===== src/rtl/tx_packet_framer.sv =====
// tx_packet_framer: store-and-forward packet framer between a host write port
// and a link transmit port.
// Ports:
//   clk_net, rst_n                        - network clock, async active-low reset
//   wr_valid/wr_sop/wr_eop/wr_length/wr_data, wr_ready - host word input
//   valid_out/sop_out/eop_out/length_out/data_out, ready_in - link word output
//   drop_count                            - saturating count of dropped packets
// A packet becomes eligible for transmit only once its eop word is in the
// buffer. Aborted, stray and oversize packets are discarded and counted.
module tx_packet_framer #(
  parameter int unsigned DEPTH = 16,
  parameter int unsigned IPG   = 1
) (
  input  logic        clk_net,
  input  logic        rst_n,
  input  logic        wr_valid,
  input  logic        wr_sop,
  input  logic        wr_eop,
  input  logic [2:0]  wr_length,
  input  logic [63:0] wr_data,
  output logic        wr_ready,
  output logic        valid_out,
  output logic        sop_out,
  output logic        eop_out,
  output logic [2:0]  length_out,
  output logic [63:0] data_out,
  input  logic        ready_in,
  output logic [15:0] drop_count
);

  localparam int unsigned AW = $clog2(DEPTH);
  // Pointers carry one extra wrap bit so a full buffer differs from an empty one.
  localparam int unsigned PW = AW + 1;
  localparam int unsigned DW = 64;
  localparam int unsigned LW = 3;
  localparam int unsigned CW = 16;
  localparam int unsigned GW = 4;
  localparam logic [GW-1:0] GAP_LAST = GW'((IPG > 0) ? (IPG - 1) : 0);

  // 72-bit buffer entry
  typedef struct packed {
    logic [2:0]    pad;
    logic          sop;
    logic          eop;
    logic [LW-1:0] len;
    logic [DW-1:0] data;
  } entry_t;

  typedef enum logic [1:0] {IDLE, SEND, GAP} state_t;

  entry_t          mem_q [DEPTH];

  logic [PW-1:0]   wr_ptr_q, wr_ptr_d;
  logic [PW-1:0]   start_ptr_q, start_ptr_d;
  logic [PW-1:0]   rd_ptr_q, rd_ptr_d;
  logic [PW-1:0]   pkt_count_q, pkt_count_d;
  logic            in_pkt_q, in_pkt_d;
  logic            discard_q, discard_d;
  logic            stray_q, stray_d;
  logic            commit_q, commit_d;
  logic [CW-1:0]   drop_count_q, drop_count_d;
  logic            wr_ready_q, wr_ready_d;
  state_t          state_q, state_d;
  logic [GW-1:0]   gap_q, gap_d;
  logic            valid_q, valid_d;
  logic            sop_q, sop_d;
  logic            eop_q, eop_d;
  logic [LW-1:0]   len_q, len_d;
  logic [DW-1:0]   data_q, data_d;

  logic            wr_acc;
  logic [PW-1:0]   wr_fill;
  entry_t          wr_entry;
  logic            mem_we;
  logic [AW-1:0]   mem_waddr;
  entry_t          mem_wdata;
  logic            drop_inc;
  logic            load;
  logic            pkt_dec;
  logic            eligible;
  logic            eligible_next;
  entry_t          rd_entry;
  logic            unused_pad;

  assign rd_entry   = mem_q[rd_ptr_q[AW-1:0]];
  assign unused_pad = ^rd_entry.pad;

  // Host write side: packet assembly, commit, abort, oversize and stray handling
  always_comb begin
    wr_ptr_d    = wr_ptr_q;
    start_ptr_d = start_ptr_q;
    in_pkt_d    = in_pkt_q;
    discard_d   = discard_q;
    stray_d     = stray_q;
    commit_d    = 1'b0;
    drop_inc    = 1'b0;
    mem_we      = 1'b0;
    mem_waddr   = wr_ptr_q[AW-1:0];
    mem_wdata   = '0;
    wr_acc      = wr_valid && wr_ready_q;
    wr_fill     = wr_ptr_q - rd_ptr_q;
    wr_entry    = '{pad: 3'b000, sop: wr_sop, eop: wr_eop,
                    len: (wr_eop ? wr_length : LW'(0)), data: wr_data};

    if (wr_acc) begin
      if (wr_sop) begin
        // A sop mid-packet aborts the old packet; the new one reuses its start slot.
        if (in_pkt_q) drop_inc = 1'b1;
        mem_we    = 1'b1;
        mem_waddr = start_ptr_q[AW-1:0];
        mem_wdata = wr_entry;
        stray_d   = 1'b0;
        discard_d = 1'b0;
        wr_ptr_d  = start_ptr_q + PW'(1);
        if (wr_eop) begin
          start_ptr_d = start_ptr_q + PW'(1);
          in_pkt_d    = 1'b0;
          commit_d    = 1'b1;
        end else begin
          in_pkt_d    = 1'b1;
        end
      end else if (discard_q) begin
        discard_d = !wr_eop;
      end else if (in_pkt_q) begin
        if (wr_fill == PW'(DEPTH)) begin
          // Buffer already holds only this packet: it can never fit.
          drop_inc  = 1'b1;
          wr_ptr_d  = start_ptr_q;
          in_pkt_d  = 1'b0;
          discard_d = !wr_eop;
        end else begin
          mem_we    = 1'b1;
          mem_waddr = wr_ptr_q[AW-1:0];
          mem_wdata = wr_entry;
          if (wr_eop) begin
            wr_ptr_d    = wr_ptr_q + PW'(1);
            start_ptr_d = wr_ptr_q + PW'(1);
            in_pkt_d    = 1'b0;
            commit_d    = 1'b1;
          end else if ((wr_fill == PW'(DEPTH - 1)) && (pkt_count_q == '0)) begin
            // Packet fills the buffer with nothing else queued: oversize.
            drop_inc  = 1'b1;
            wr_ptr_d  = start_ptr_q;
            in_pkt_d  = 1'b0;
            discard_d = 1'b1;
          end else begin
            wr_ptr_d  = wr_ptr_q + PW'(1);
          end
        end
      end else begin
        // Stray word outside a packet: count once per run, run ends at eop.
        if (!stray_q) drop_inc = 1'b1;
        stray_d = !wr_eop;
      end
    end
  end

  // Link transmit FSM and output word register
  always_comb begin
    state_d  = state_q;
    gap_d    = gap_q;
    rd_ptr_d = rd_ptr_q;
    valid_d  = valid_q;
    sop_d    = sop_q;
    eop_d    = eop_q;
    len_d    = len_q;
    data_d   = data_q;
    load     = 1'b0;
    pkt_dec  = 1'b0;
    // A packet committed on the previous edge waits one more cycle.
    eligible      = pkt_count_q > PW'(commit_q);
    eligible_next = pkt_count_q > (PW'(commit_q) + PW'(1));

    unique case (state_q)
      IDLE: begin
        if (eligible) begin
          load    = 1'b1;
          state_d = SEND;
        end
      end
      SEND: begin
        if (ready_in) begin
          if (!eop_q) begin
            load = 1'b1;
          end else begin
            pkt_dec = 1'b1;
            valid_d = 1'b0;
            sop_d   = 1'b0;
            eop_d   = 1'b0;
            len_d   = '0;
            data_d  = '0;
            if (IPG == 0) begin
              if (eligible_next) load = 1'b1;
              else               state_d = IDLE;
            end else begin
              state_d = GAP;
              gap_d   = GAP_LAST;
            end
          end
        end
      end
      GAP: begin
        if (gap_q == '0) begin
          if (eligible) begin
            load    = 1'b1;
            state_d = SEND;
          end else begin
            state_d = IDLE;
          end
        end else begin
          gap_d = gap_q - GW'(1);
        end
      end
      default: state_d = IDLE;
    endcase

    if (load) begin
      rd_ptr_d = rd_ptr_q + PW'(1);
      valid_d  = 1'b1;
      sop_d    = rd_entry.sop;
      eop_d    = rd_entry.eop;
      len_d    = rd_entry.len;
      data_d   = rd_entry.data;
    end
  end

  // Shared counters and write-ready, computed from next-cycle state
  always_comb begin
    pkt_count_d  = pkt_count_q + PW'(commit_d) - PW'(pkt_dec);
    drop_count_d = (drop_inc && (drop_count_q != '1)) ? (drop_count_q + CW'(1)) : drop_count_q;
    wr_ready_d   = !(((wr_ptr_d - rd_ptr_d) == PW'(DEPTH)) && (pkt_count_d != '0));
  end

  always_ff @(posedge clk_net or negedge rst_n) begin
    if (!rst_n) begin
      wr_ptr_q     <= '0;
      start_ptr_q  <= '0;
      rd_ptr_q     <= '0;
      pkt_count_q  <= '0;
      in_pkt_q     <= 1'b0;
      discard_q    <= 1'b0;
      stray_q      <= 1'b0;
      commit_q     <= 1'b0;
      drop_count_q <= '0;
      wr_ready_q   <= 1'b0;
      state_q      <= IDLE;
      gap_q        <= '0;
      valid_q      <= 1'b0;
      sop_q        <= 1'b0;
      eop_q        <= 1'b0;
      len_q        <= '0;
      data_q       <= '0;
    end else begin
      wr_ptr_q     <= wr_ptr_d;
      start_ptr_q  <= start_ptr_d;
      rd_ptr_q     <= rd_ptr_d;
      pkt_count_q  <= pkt_count_d;
      in_pkt_q     <= in_pkt_d;
      discard_q    <= discard_d;
      stray_q      <= stray_d;
      commit_q     <= commit_d;
      drop_count_q <= drop_count_d;
      wr_ready_q   <= wr_ready_d;
      state_q      <= state_d;
      gap_q        <= gap_d;
      valid_q      <= valid_d;
      sop_q        <= sop_d;
      eop_q        <= eop_d;
      len_q        <= len_d;
      data_q       <= data_d;
    end
  end

  // Packet buffer storage; contents are don't-care until a pointer covers them
  always_ff @(posedge clk_net) begin
    if (mem_we) mem_q[mem_waddr] <= mem_wdata;
  end

  assign wr_ready   = wr_ready_q;
  assign valid_out  = valid_q;
  assign sop_out    = sop_q;
  assign eop_out    = eop_q;
  assign length_out = len_q;
  assign data_out   = data_q;
  assign drop_count = drop_count_q;

endmodule


===== config.mk =====
export PLATFORM = asap7
export DESIGN_NAME = tx_packet_framer
export DESIGN_NICKNAME = d
export VERILOG_FILES = /design/src/rtl/tx_packet_framer.sv
export SDC_FILE = /design/constraint.sdc
export NUM_CORES = 1
export LEC_CHECK = 0
export ABC_AREA = 0
export BUFFER_PORTS_ARGS = -buffer_cell BUFx2_ASAP7_75t_R
export CELL_PAD_IN_SITES_DETAIL_PLACEMENT = 0
export CELL_PAD_IN_SITES_GLOBAL_PLACEMENT = 1
export CORE_UTILIZATION = 32
export CORNER = BC
export CTS_CLUSTER_SIZE = 20
export DETAILED_ROUTE_END_ITERATION = 7
export GPL_ROUTABILITY_DRIVEN = 1
export PLACE_DENSITY = 0.53
export SYNTH_ARGS = -nofsm -noshare
export SYNTH_HDL_FRONTEND = slang
export SYNTH_SLANG_ARGS = --single-unit

===== constraint.sdc =====
# times in ps, capacitances in fF
create_clock -name clk_net -period 617 [get_ports clk_net]
set_input_delay 0 -clock clk_net [delete_from_list [all_inputs] [get_ports clk_net]]
set_output_delay 0 -clock clk_net [all_outputs]
set_load 3 [all_outputs]

==> results of run 1 <==
## sequential cells by signal (all words and copies together) (netlist names)
register	cells
pkt_count_q	5
drop_count	16
data_out	64
eop_out	1
stray_q	1
rd_ptr_q	5
start_ptr_q	5
discard_q	1
valid_out	1
commit_q	1
length_out	3
sop_out	1
gap_q	4
in_pkt_q	1
wr_ptr_q	5
state_q	2
wr_ready	1
mem_q	1104
## layout make-up
type | count | area share [%]
Clock inverter | 6 | 0.0681
Timing Repair Buffer | 714 | 6.42
Tie cell | 117 | 0.569
Multi-Input combinational cell | 4384 | 45.3
Clock buffer | 121 | 4.13
Sequential cell | 1221 | 40.7
Tap cell | 563 | 1.83
Inverter | 189 | 0.950
## cells by family (layout without fill, tap and decap cells)
group | after synthesis | count (layout) | share of synthesized area, %
adder cells (fa/ha/maj) | 2 | 2 | 0.0496
buffers and inverters | 761 | 1030 | 6.20
AO/OA/AOI/OAI | 2425 | 2425 | 28.0
other | 1 | 117 | 0.00531
XOR/XNOR | 40 | 40 | 0.791
AND/OR/NAND/NOR | 1917 | 1917 | 20.5
flip-flops | 1221 | 1221 | 44.5
## worst register-to-register path: stages (launching register included)
cell and delay (ps):
DFFASRHQNx1 70, FAx1 54, OA21x2 28, AO221x1 15
AO32x1 28, OA31x2 30, BUFx6f 22, AND3x1 85
AND2x4 40, BUFx6f 68, NOR2x1 46, AO21x1 18
BUFx2 14
## metal layers
layer  share of wire, %  GRT usage [%]
M7                    0              0
M6                    0              0
M5                  1.5           1.07
M4                  3.8           1.13
M3                   49           18.9
M2                   46           23.1
## power groups by stage
stage                     clock [mW]  combinational (mW)  sequential [mW]
after global routing            3.02                9.75             6.86
after detailed placement           0                9.06             6.88
final                           2.88                9.27             6.78
after global placement             0                9.05             6.88
after CTS                       2.93                9.29             6.79
after floorplan                    0                7.97             6.76
## layout by cell type, fill, tap and decap left out, types with 11 or more instances in the layout
cell	count
AOI21x1	11
XNOR2x2	19
INVx1	181
OAI21x1	284
DFFASRHQNx1	117
NAND2x1	84
NOR2x1	1117
OA211x2	158
BUFx3	74
AO21x1	1672
BUFx6f	55
AND2x2	566
BUFx24	70
BUFx2	615
XOR2x2	14
OR3x1	18
OA21x2	283
DFFHQNx1	1104
AND3x1	81
TIEHIx1	117
## through the flow
step | setup slack (ps) | cell area (µm²) | hold slack (ps) | utilization, % | cells
floorplan | 95.0 | 829 | -16.9 | - | 6483
global placement | 125 | 830 | 13.5 | 32.5 | 6762
detailed placement | 128 | 830 | 14.2 | 32.5 | 6762
CTS | 114 | 899 | 0.104 | 35.2 | 7314
global route | 61.8 | 899 | 8.00 | 35.2 | 7315
finish | 94.2 | 899 | 16.9 | 35.2 | 7315
## what timing repair did
item,4_1_cts,5_1_grt
hold buffers,425,0
gates resized for setup,0,0
hold endpoints to repair,1232,0
## path summary, 6_finish.rpt
| path | cells after the start | end | start | slack, ps |
|---|---|---|---|---|
| setup / recovery | 12 | mem_q[15][0] | rd_ptr_q[1] | 94 |
| hold / removal | 7 | mem_q[3][35] | wr_data[35] | 17 |
| setup reg to reg | 12 | mem_q[15][0] | rd_ptr_q[1] | 94 |
| hold reg to reg | 1 | gap_q[3] | gap_q[3] | 37 |
| max in group asynchronous | 9 | data_out[35] | rst_n | 445 |
| min in group asynchronous | 8 | data_out[5] | rst_n | 25 |
==> metrics.txt, run 1 <==
outcome=finished clean; Synth top cells by count=AO21x1, NOR2x1, DFFHQNx1; Net Sw Frac=34.3%; slowest cell on the critical path=DFFASRHQNx1; CORE AREA=2560 µm²; Post-Syn Instances=6367; M3 routed WL=10600 µm; M2 wire length=10000 µm; clock latency on the worst-skew pair=79 ps; Flop pwr share=35.8%; Main synth FF type=DFFHQNx1; Cell Rows=187; GPL Wtd Cong=0.532; area grow syn2layout=9.22%; Synth area leader=DFFHQNx1; routed via count=55900; first-pass GRT wire length=31400 µm; Async SR Flop Fraction=9.58%; WP data arrival=596 ps; P_int=12.4 mW; Crit path top cell by count=BUFx6f; cell area after synthesis=823 µm²; IO buf count=159; I/O pin count=160; max incr delay on CP=70 ps; Layout fillers=12100; #FFs+latches synth=1221; total CTS buffers=73; CTS clk-pin slew, worst paths=17 ps; synthesized area per cell=0.129 µm²; Die W=52.7 µm; CP delay by family, top=compound AO/OA/AOI/OAI gates; CTS max path bufs=3; Sw Pwr=6.49 mW; Wirelength per Cell=2.97 µm; global route overflow=0; Reg area=366 µm²; Via density=7.64; Total Power=18.9 mW; CTS tree=built; VDD IR-drop max=5380 µV; vias in the first global route=50400; fmax=1910 MHz; H-Tree Depth=3; synth top area cells=DFFHQNx1, AO21x1, NOR2x1; crit path buf inv count=3; area of the multi-input gates=408 µm²; normalized max-slew margin=9.78%; clock power share=15.2%; share of the synthesized area in the top cell type=39.1%; M4 wire length=836 µm; clk root buf=BUFx16f; sequential-to-total area share from yosys stat=44.5%; combinational share of power=49.0%; Tcrit/Tclk final=84.7%; startpoint types=register; Die Area=2780 µm²; Max-cap violations=0; Setup TNS Final=0 ps; initial detailed-routing violation count=978; Finish-stage setup viols=0; RSZ-0062 raised after global routing=no; Max Slew Vio Count=0; Worst Tran Pin Value=289 ps; Worst setup EP type=register; worst-path cell chain=FAx1 > OA21x2 > AO221x1 > AO32x1 > OA31x2 > BUFx6f > AND3x1 > AND2x4 > BUFx6f > NOR2x1 > AO21x1 > BUFx2; static leakage=542 nW; skew final=8.58 ps; starting density of the core=32.2%; P per Cell Area=21000 nW/µm²; final net count=6775; share of cells above drive strength 1=28.5%; start-to-end type of the worst setup path=register to register; CP required=690 ps; # diodes=0; count leader, synth=AO21x1; ANT nets after route=0; Hold Crit Class=input port to register; post-synth cell types=45; Remaining DRCs=0; largest net degree at the start of global routing=135; clk sinks=1221; chip height=52.7 µm; YS warnings=1; drt total wl=21700 µm; final hold violations=0; buffer count from post-CTS setup fixing=0; drt pass-1 iters=4; detailed placement HPWL=11800 µm; Total Routing Usage GR=9.13%; Tmin final=523 ps; critical path peak fanout=72
(Power assumes the default switching activity.)
==> run 2, diff against run 1 <==
==> constraint.sdc (replaced) <==
# times in ps, capacitances in fF
create_clock -name clk_net -period 544 [get_ports clk_net]
set_input_delay 0 -clock clk_net [delete_from_list [all_inputs] [get_ports clk_net]]
set_output_delay 0 -clock clk_net [all_outputs]
set_load 3 [all_outputs]
==> metrics.txt, run 2 (same netlist as run 1, synthesis figures left out) <==
grt M4 use=1.16%; area grow syn2layout=9.41%; Via density=7.57; chip height=52.7 µm; GPL Wtd Cong=0.535; clock power share=15.0%; Die Area=2780 µm²; most common cell after layout, fill and taps aside=AO21x1; normalized max-slew margin=-35.4%; WP data arrival=618 ps; CORE AREA=2560 µm²; buffer count from post-CTS setup fixing=0; failing checks=slew limit, setup timing; crit path from=rd_ptr_q[0]; # diodes=0; clk sinks=1221; vias in the first global route=50400; P per Cell Area=23700 nW/µm²; Finish-stage setup viols=10; fmax=1800 MHz; P_int=14.0 mW; detailed placement HPWL=11900 µm; total CTS buffers=73; Reg area=366 µm²; Net Sw Frac=34.4%; final hold violations=0; Tmin final=556 ps; I/O pin count=160; ANT nets after route=0; max incr delay on CP=98 ps; Die W=52.7 µm; worst hold start=wr_eop; worst-path cell chain=INVx3 > BUFx6f > BUFx6f > BUFx3 > AO21x1 > OA21x2 > OAI21x1 > AND3x1 > OA21x2 > AO21x1; Largest register FFs=1104; hold_buf cts=428; crit path buf inv count=4; Max-cap violations=0; start-to-end type of the worst setup path=register to register; final worst slack=-11.6 ps; Hold Crit Class=input port to register; clock latency on the worst-skew pair=79 ps; area of the multi-input gates=408 µm²; starting density of the core=32.2%; Flop pwr share=35.9%; CP required=606 ps; static leakage=543 nW; CTS max path bufs=3; skew final=8.90 ps; outcome=finished with violations; clk root buf=BUFx16f; final net count=6806; Total Power=21.4 mW; Global Route M2 Usage=23.0%; H-Tree Depth=3; Wirelength per Cell=2.97 µm; placed inst area=833 µm²; Worst Tran Pin Value=433 ps; Total Routing Usage GR=9.18%; CTS tree=built; CP delay by family, top=buffers and inverters; startpoint types=register; Largest Register=mem_q; Max Slew Vio Count=60; Remaining DRCs=0; IO buf count=159; Tcrit/Tclk final=102%; initial detailed-routing violation count=1114; CTS resizes=0; Layout fillers=12100; critical path peak fanout=124; CTS clk-pin slew, worst paths=15 ps; Cell Rows=187; Worst setup EP type=register; share of cells above drive strength 1=28.7%; drt pass-1 iters=4; VDD IR-drop max=10100 µV; combinational share of power=49.1%; global routing's busiest layer=M2; worst reg2reg startpoint=rd_ptr_q[0]; most frequent cells in the layout=AO21x1, NOR2x1, DFFHQNx1, BUFx2, AND2x2; slowest cell on the critical path=BUFx3; global route overflow=0; grt M3 use=19.1%; routed via count=55600; first-pass GRT wire length=31600 µm; Sw Pwr=7.36 mW; largest net degree at the start of global routing=132; drt total wl=21800 µm; final instance area=901 µm²; RSZ-0062 raised after global routing=no
-- run 2: per-stage QoR --
step                      utilization [%]  worst slack [ps]  instances  setup TNS, ps  hold WS (ps)
final                                35.2             -11.6       7337          -58.1          19.3
after global routing                 35.2              26.5       7337              0          14.4
after CTS                            35.2              50.1       7337              0         0.614
after detailed placement             32.6              48.3       6791              0          22.5
after global placement               32.6              46.5       6791              0          21.8
after floorplan                         -              22.0       6483              0         -16.9
-- run 2: final timing paths --
path	cells past startpoint	endpoint	slack, ps
setup reg to reg	10	data_out[49]	-12
min in group asynchronous	7	data_out[5]	26
max in group asynchronous	7	data_out[9]	453
hold reg to reg	1	gap_q[3]	39
setup / recovery	10	data_out[49]	-12
hold / removal	8	in_pkt_q	19
-- run 2: layer usage --
metal  up-vias  part of all wire, %  wire [µm]
M7           -                    0          0
M6           0                    0          0
M5           0                  1.6        349
M4         221                  3.6        793
M3        1597                   49      10600
M2       32000                   46      10100
M1       21700                    -          -
-- run 2: power groups by stage --
stage / clock network, mW / registers (mW) / logic, mW
after global routing: 3.35 / 7.79 / 11.1
after CTS: 3.25 / 7.70 / 10.5
after floorplan: 0 / 7.67 / 9.04
final: 3.20 / 7.69 / 10.5
after detailed placement: 0 / 7.80 / 10.3
after global placement: 0 / 7.80 / 10.3
-- run 2: area by class of cell --
type | count | share of cell area, %
flip-flops and latches | 1221 | 40.7
clock inverters | 10 | 0.147
well taps | 563 | 1.82
repair buffers | 745 | 6.68
tie cells | 117 | 0.568
clock buffers | 108 | 3.94
inverters | 189 | 0.948
multi-input cells | 4384 | 45.2
-- run 2: worst register-to-register path, delay by kind of cell (launching register included) --
kind / cells / stage delay, ps
DFF: 1 / 50
AOI/OAI and AO/OA: 5 / 103
buffers and inverters: 4 / 365
and+or+nand+nor: 1 / 22
==> run 3, diff against run 2 <==
--- a/config.mk
+++ b/config.mk
@@ -9,12 +9,14 @@
 export BUFFER_PORTS_ARGS = -buffer_cell BUFx2_ASAP7_75t_R
 export CELL_PAD_IN_SITES_DETAIL_PLACEMENT = 0
 export CELL_PAD_IN_SITES_GLOBAL_PLACEMENT = 1
+export CORE_MARGIN = 0.75
 export CORE_UTILIZATION = 32
 export CORNER = BC
 export CTS_CLUSTER_SIZE = 20
 export DETAILED_ROUTE_END_ITERATION = 7
 export GPL_ROUTABILITY_DRIVEN = 1
-export PLACE_DENSITY = 0.53
+export PLACE_DENSITY_LB_ADDON = 0.2
+export RECOVER_POWER = 25
 export SYNTH_ARGS = -nofsm -noshare
 export SYNTH_HDL_FRONTEND = slang
 export SYNTH_SLANG_ARGS = --single-unit
==> metrics.txt, run 3 (same netlist as run 1, synthesis figures left out) <==
CTS tree=built; detailed placement HPWL=11600 µm; hold_buf cts=434; Max-cap violations=2; global route overflow=0; Via density=7.58; H-Tree Depth=3; CP delay by family, top=buffers and inverters; M4 wire length=1030 µm; clk root buf=BUFx16f; placed cells=6777; vias in the first global route=50100; Layout Cells excl Fill=7338; share of cells above drive strength 1=28.7%; GPL Wtd Cong=0.533; Finish-stage setup viols=0; skew final=11.5 ps; Worst setup EP type=register; worst-path cell chain=BUFx6f > BUFx2 > OA211x2 > OA211x2 > OA21x2 > AO21x1; largest net degree at the start of global routing=129; Die Area=2730 µm²; Layout fillers=12200; CORE AREA=2560 µm²; Total Routing Usage GR=9.13%; Setup TNS Final=0 ps; Tcrit/Tclk final=97.1%; Hold Crit Class=input port to register; drt pass-1 iters=4; M2 wire length=9600 µm; clk sinks=1221; total CTS buffers=74; CP required=616 ps; Largest Register=mem_q; clock latency on the worst-skew pair=81 ps; Remaining DRCs=0; Max Slew Vio Count=236; ANT nets after route=0; area of the multi-input gates=407 µm²; Wirelength per Cell=2.89 µm; final hold violations=0; failing checks=capacitance limit, slew limit; CTS clk-pin slew, worst paths=16 ps; startpoint types=register; RSZ-0062 raised after global routing=no; drt total wl=21200 µm; chip height=52.2 µm; Cell Rows=187; first-pass GRT wire length=30900 µm; starting density of the core=32.2%; P per Cell Area=23900 nW/µm²; outcome=finished with violations; CTS resizes=0; normalized max-slew margin=-53.0%; critical path peak fanout=110; area grow syn2layout=9.31%; max incr delay on CP=140 ps; VDD IR-drop max=9140 µV; final net count=6799; initial detailed-routing violation count=1053; Largest register FFs=1104; most frequent cells in the layout=AO21x1, NOR2x1, DFFHQNx1, BUFx2, AND2x2; CTS max path bufs=3; static leakage=541 nW; Tmin final=528 ps; IO buf count=159; routed via count=55600; Reg area=366 µm²; most common cell after layout, fill and taps aside=AO21x1; Worst Tran Pin Value=490 ps; WP data arrival=600 ps; buffer count from post-CTS setup fixing=0; M3 routed WL=10300 µm; Crit path top cell by count=OA211x2; slowest cell on the critical path=BUFx2; crit path buf inv count=2; I/O pin count=160; start-to-end type of the worst setup path=register to register; fmax=1890 MHz; # diodes=0; Die W=52.2 µm
[run 3: power by group]
part | switching (mW) | total (mW) | internal (mW)
clock network | 1.30 | 3.25 | 1.95
logic | 4.88 | 10.5 | 5.66
registers | 1.18 | 7.69 | 6.51
[run 3: path summary, 6_finish.rpt]
check	start	endpoint	slack [ps]	depth (start not counted)
setup / recovery	rd_ptr_q[1]	data_out[60]	16	6
hold / removal	wr_data[20]	mem_q[11][20]	17	7
setup reg to reg	rd_ptr_q[1]	data_out[60]	16	6
hold reg to reg	gap_q[3]	gap_q[3]	37	1
max in group asynchronous	rst_n	data_out[45]	375	8
min in group asynchronous	rst_n	drop_count[8]	22	7
[run 3: layout make-up]
class	instances	share of cell area (%)
multi-input cells	4384	45.3
flip-flops and latches	1221	40.7
repair buffers	737	6.49
clock buffers	115	3.98
well taps	563	1.82
inverters	189	0.944
tie cells	117	0.569
clock inverters	12	0.235
[run 3: per-stage QoR]
step	power (mW)	hold slack (ps)	util [%]	setup slack [ps]	instance area (µm²)
final	21.5	16.7	35.2	15.8	900
after global routing	22.3	10.4	35.2	13.4	900
after CTS	21.5	0.0732	35.2	45.5	901
after detailed placement	18.1	22.8	32.5	58.0	831
after floorplan	16.7	-16.9	-	22.0	829
after global placement	18.0	23.3	32.5	56.7	831
[run 3: routing by layer]
layer / global-route usage [%] / up-vias / share of wire, %
M3: 18.9 / 1840 / 49
M2: 23.0 / 31800 / 45
M1: - / 21700 / -
M4: 1.23 / 248 / 4.8
M7: 0 / - / 0
M5: 1.11 / 0 / 1.3
M6: 0 / 0 / 0
[run 3: worst register-to-register path: stages, from the launching register on]
cell and delay (ps):
DFFASRHQNx1 56, BUFx6f 38, BUFx2 172, OA211x2 198
OA211x2 24, OA21x2 18, AO21x1 17
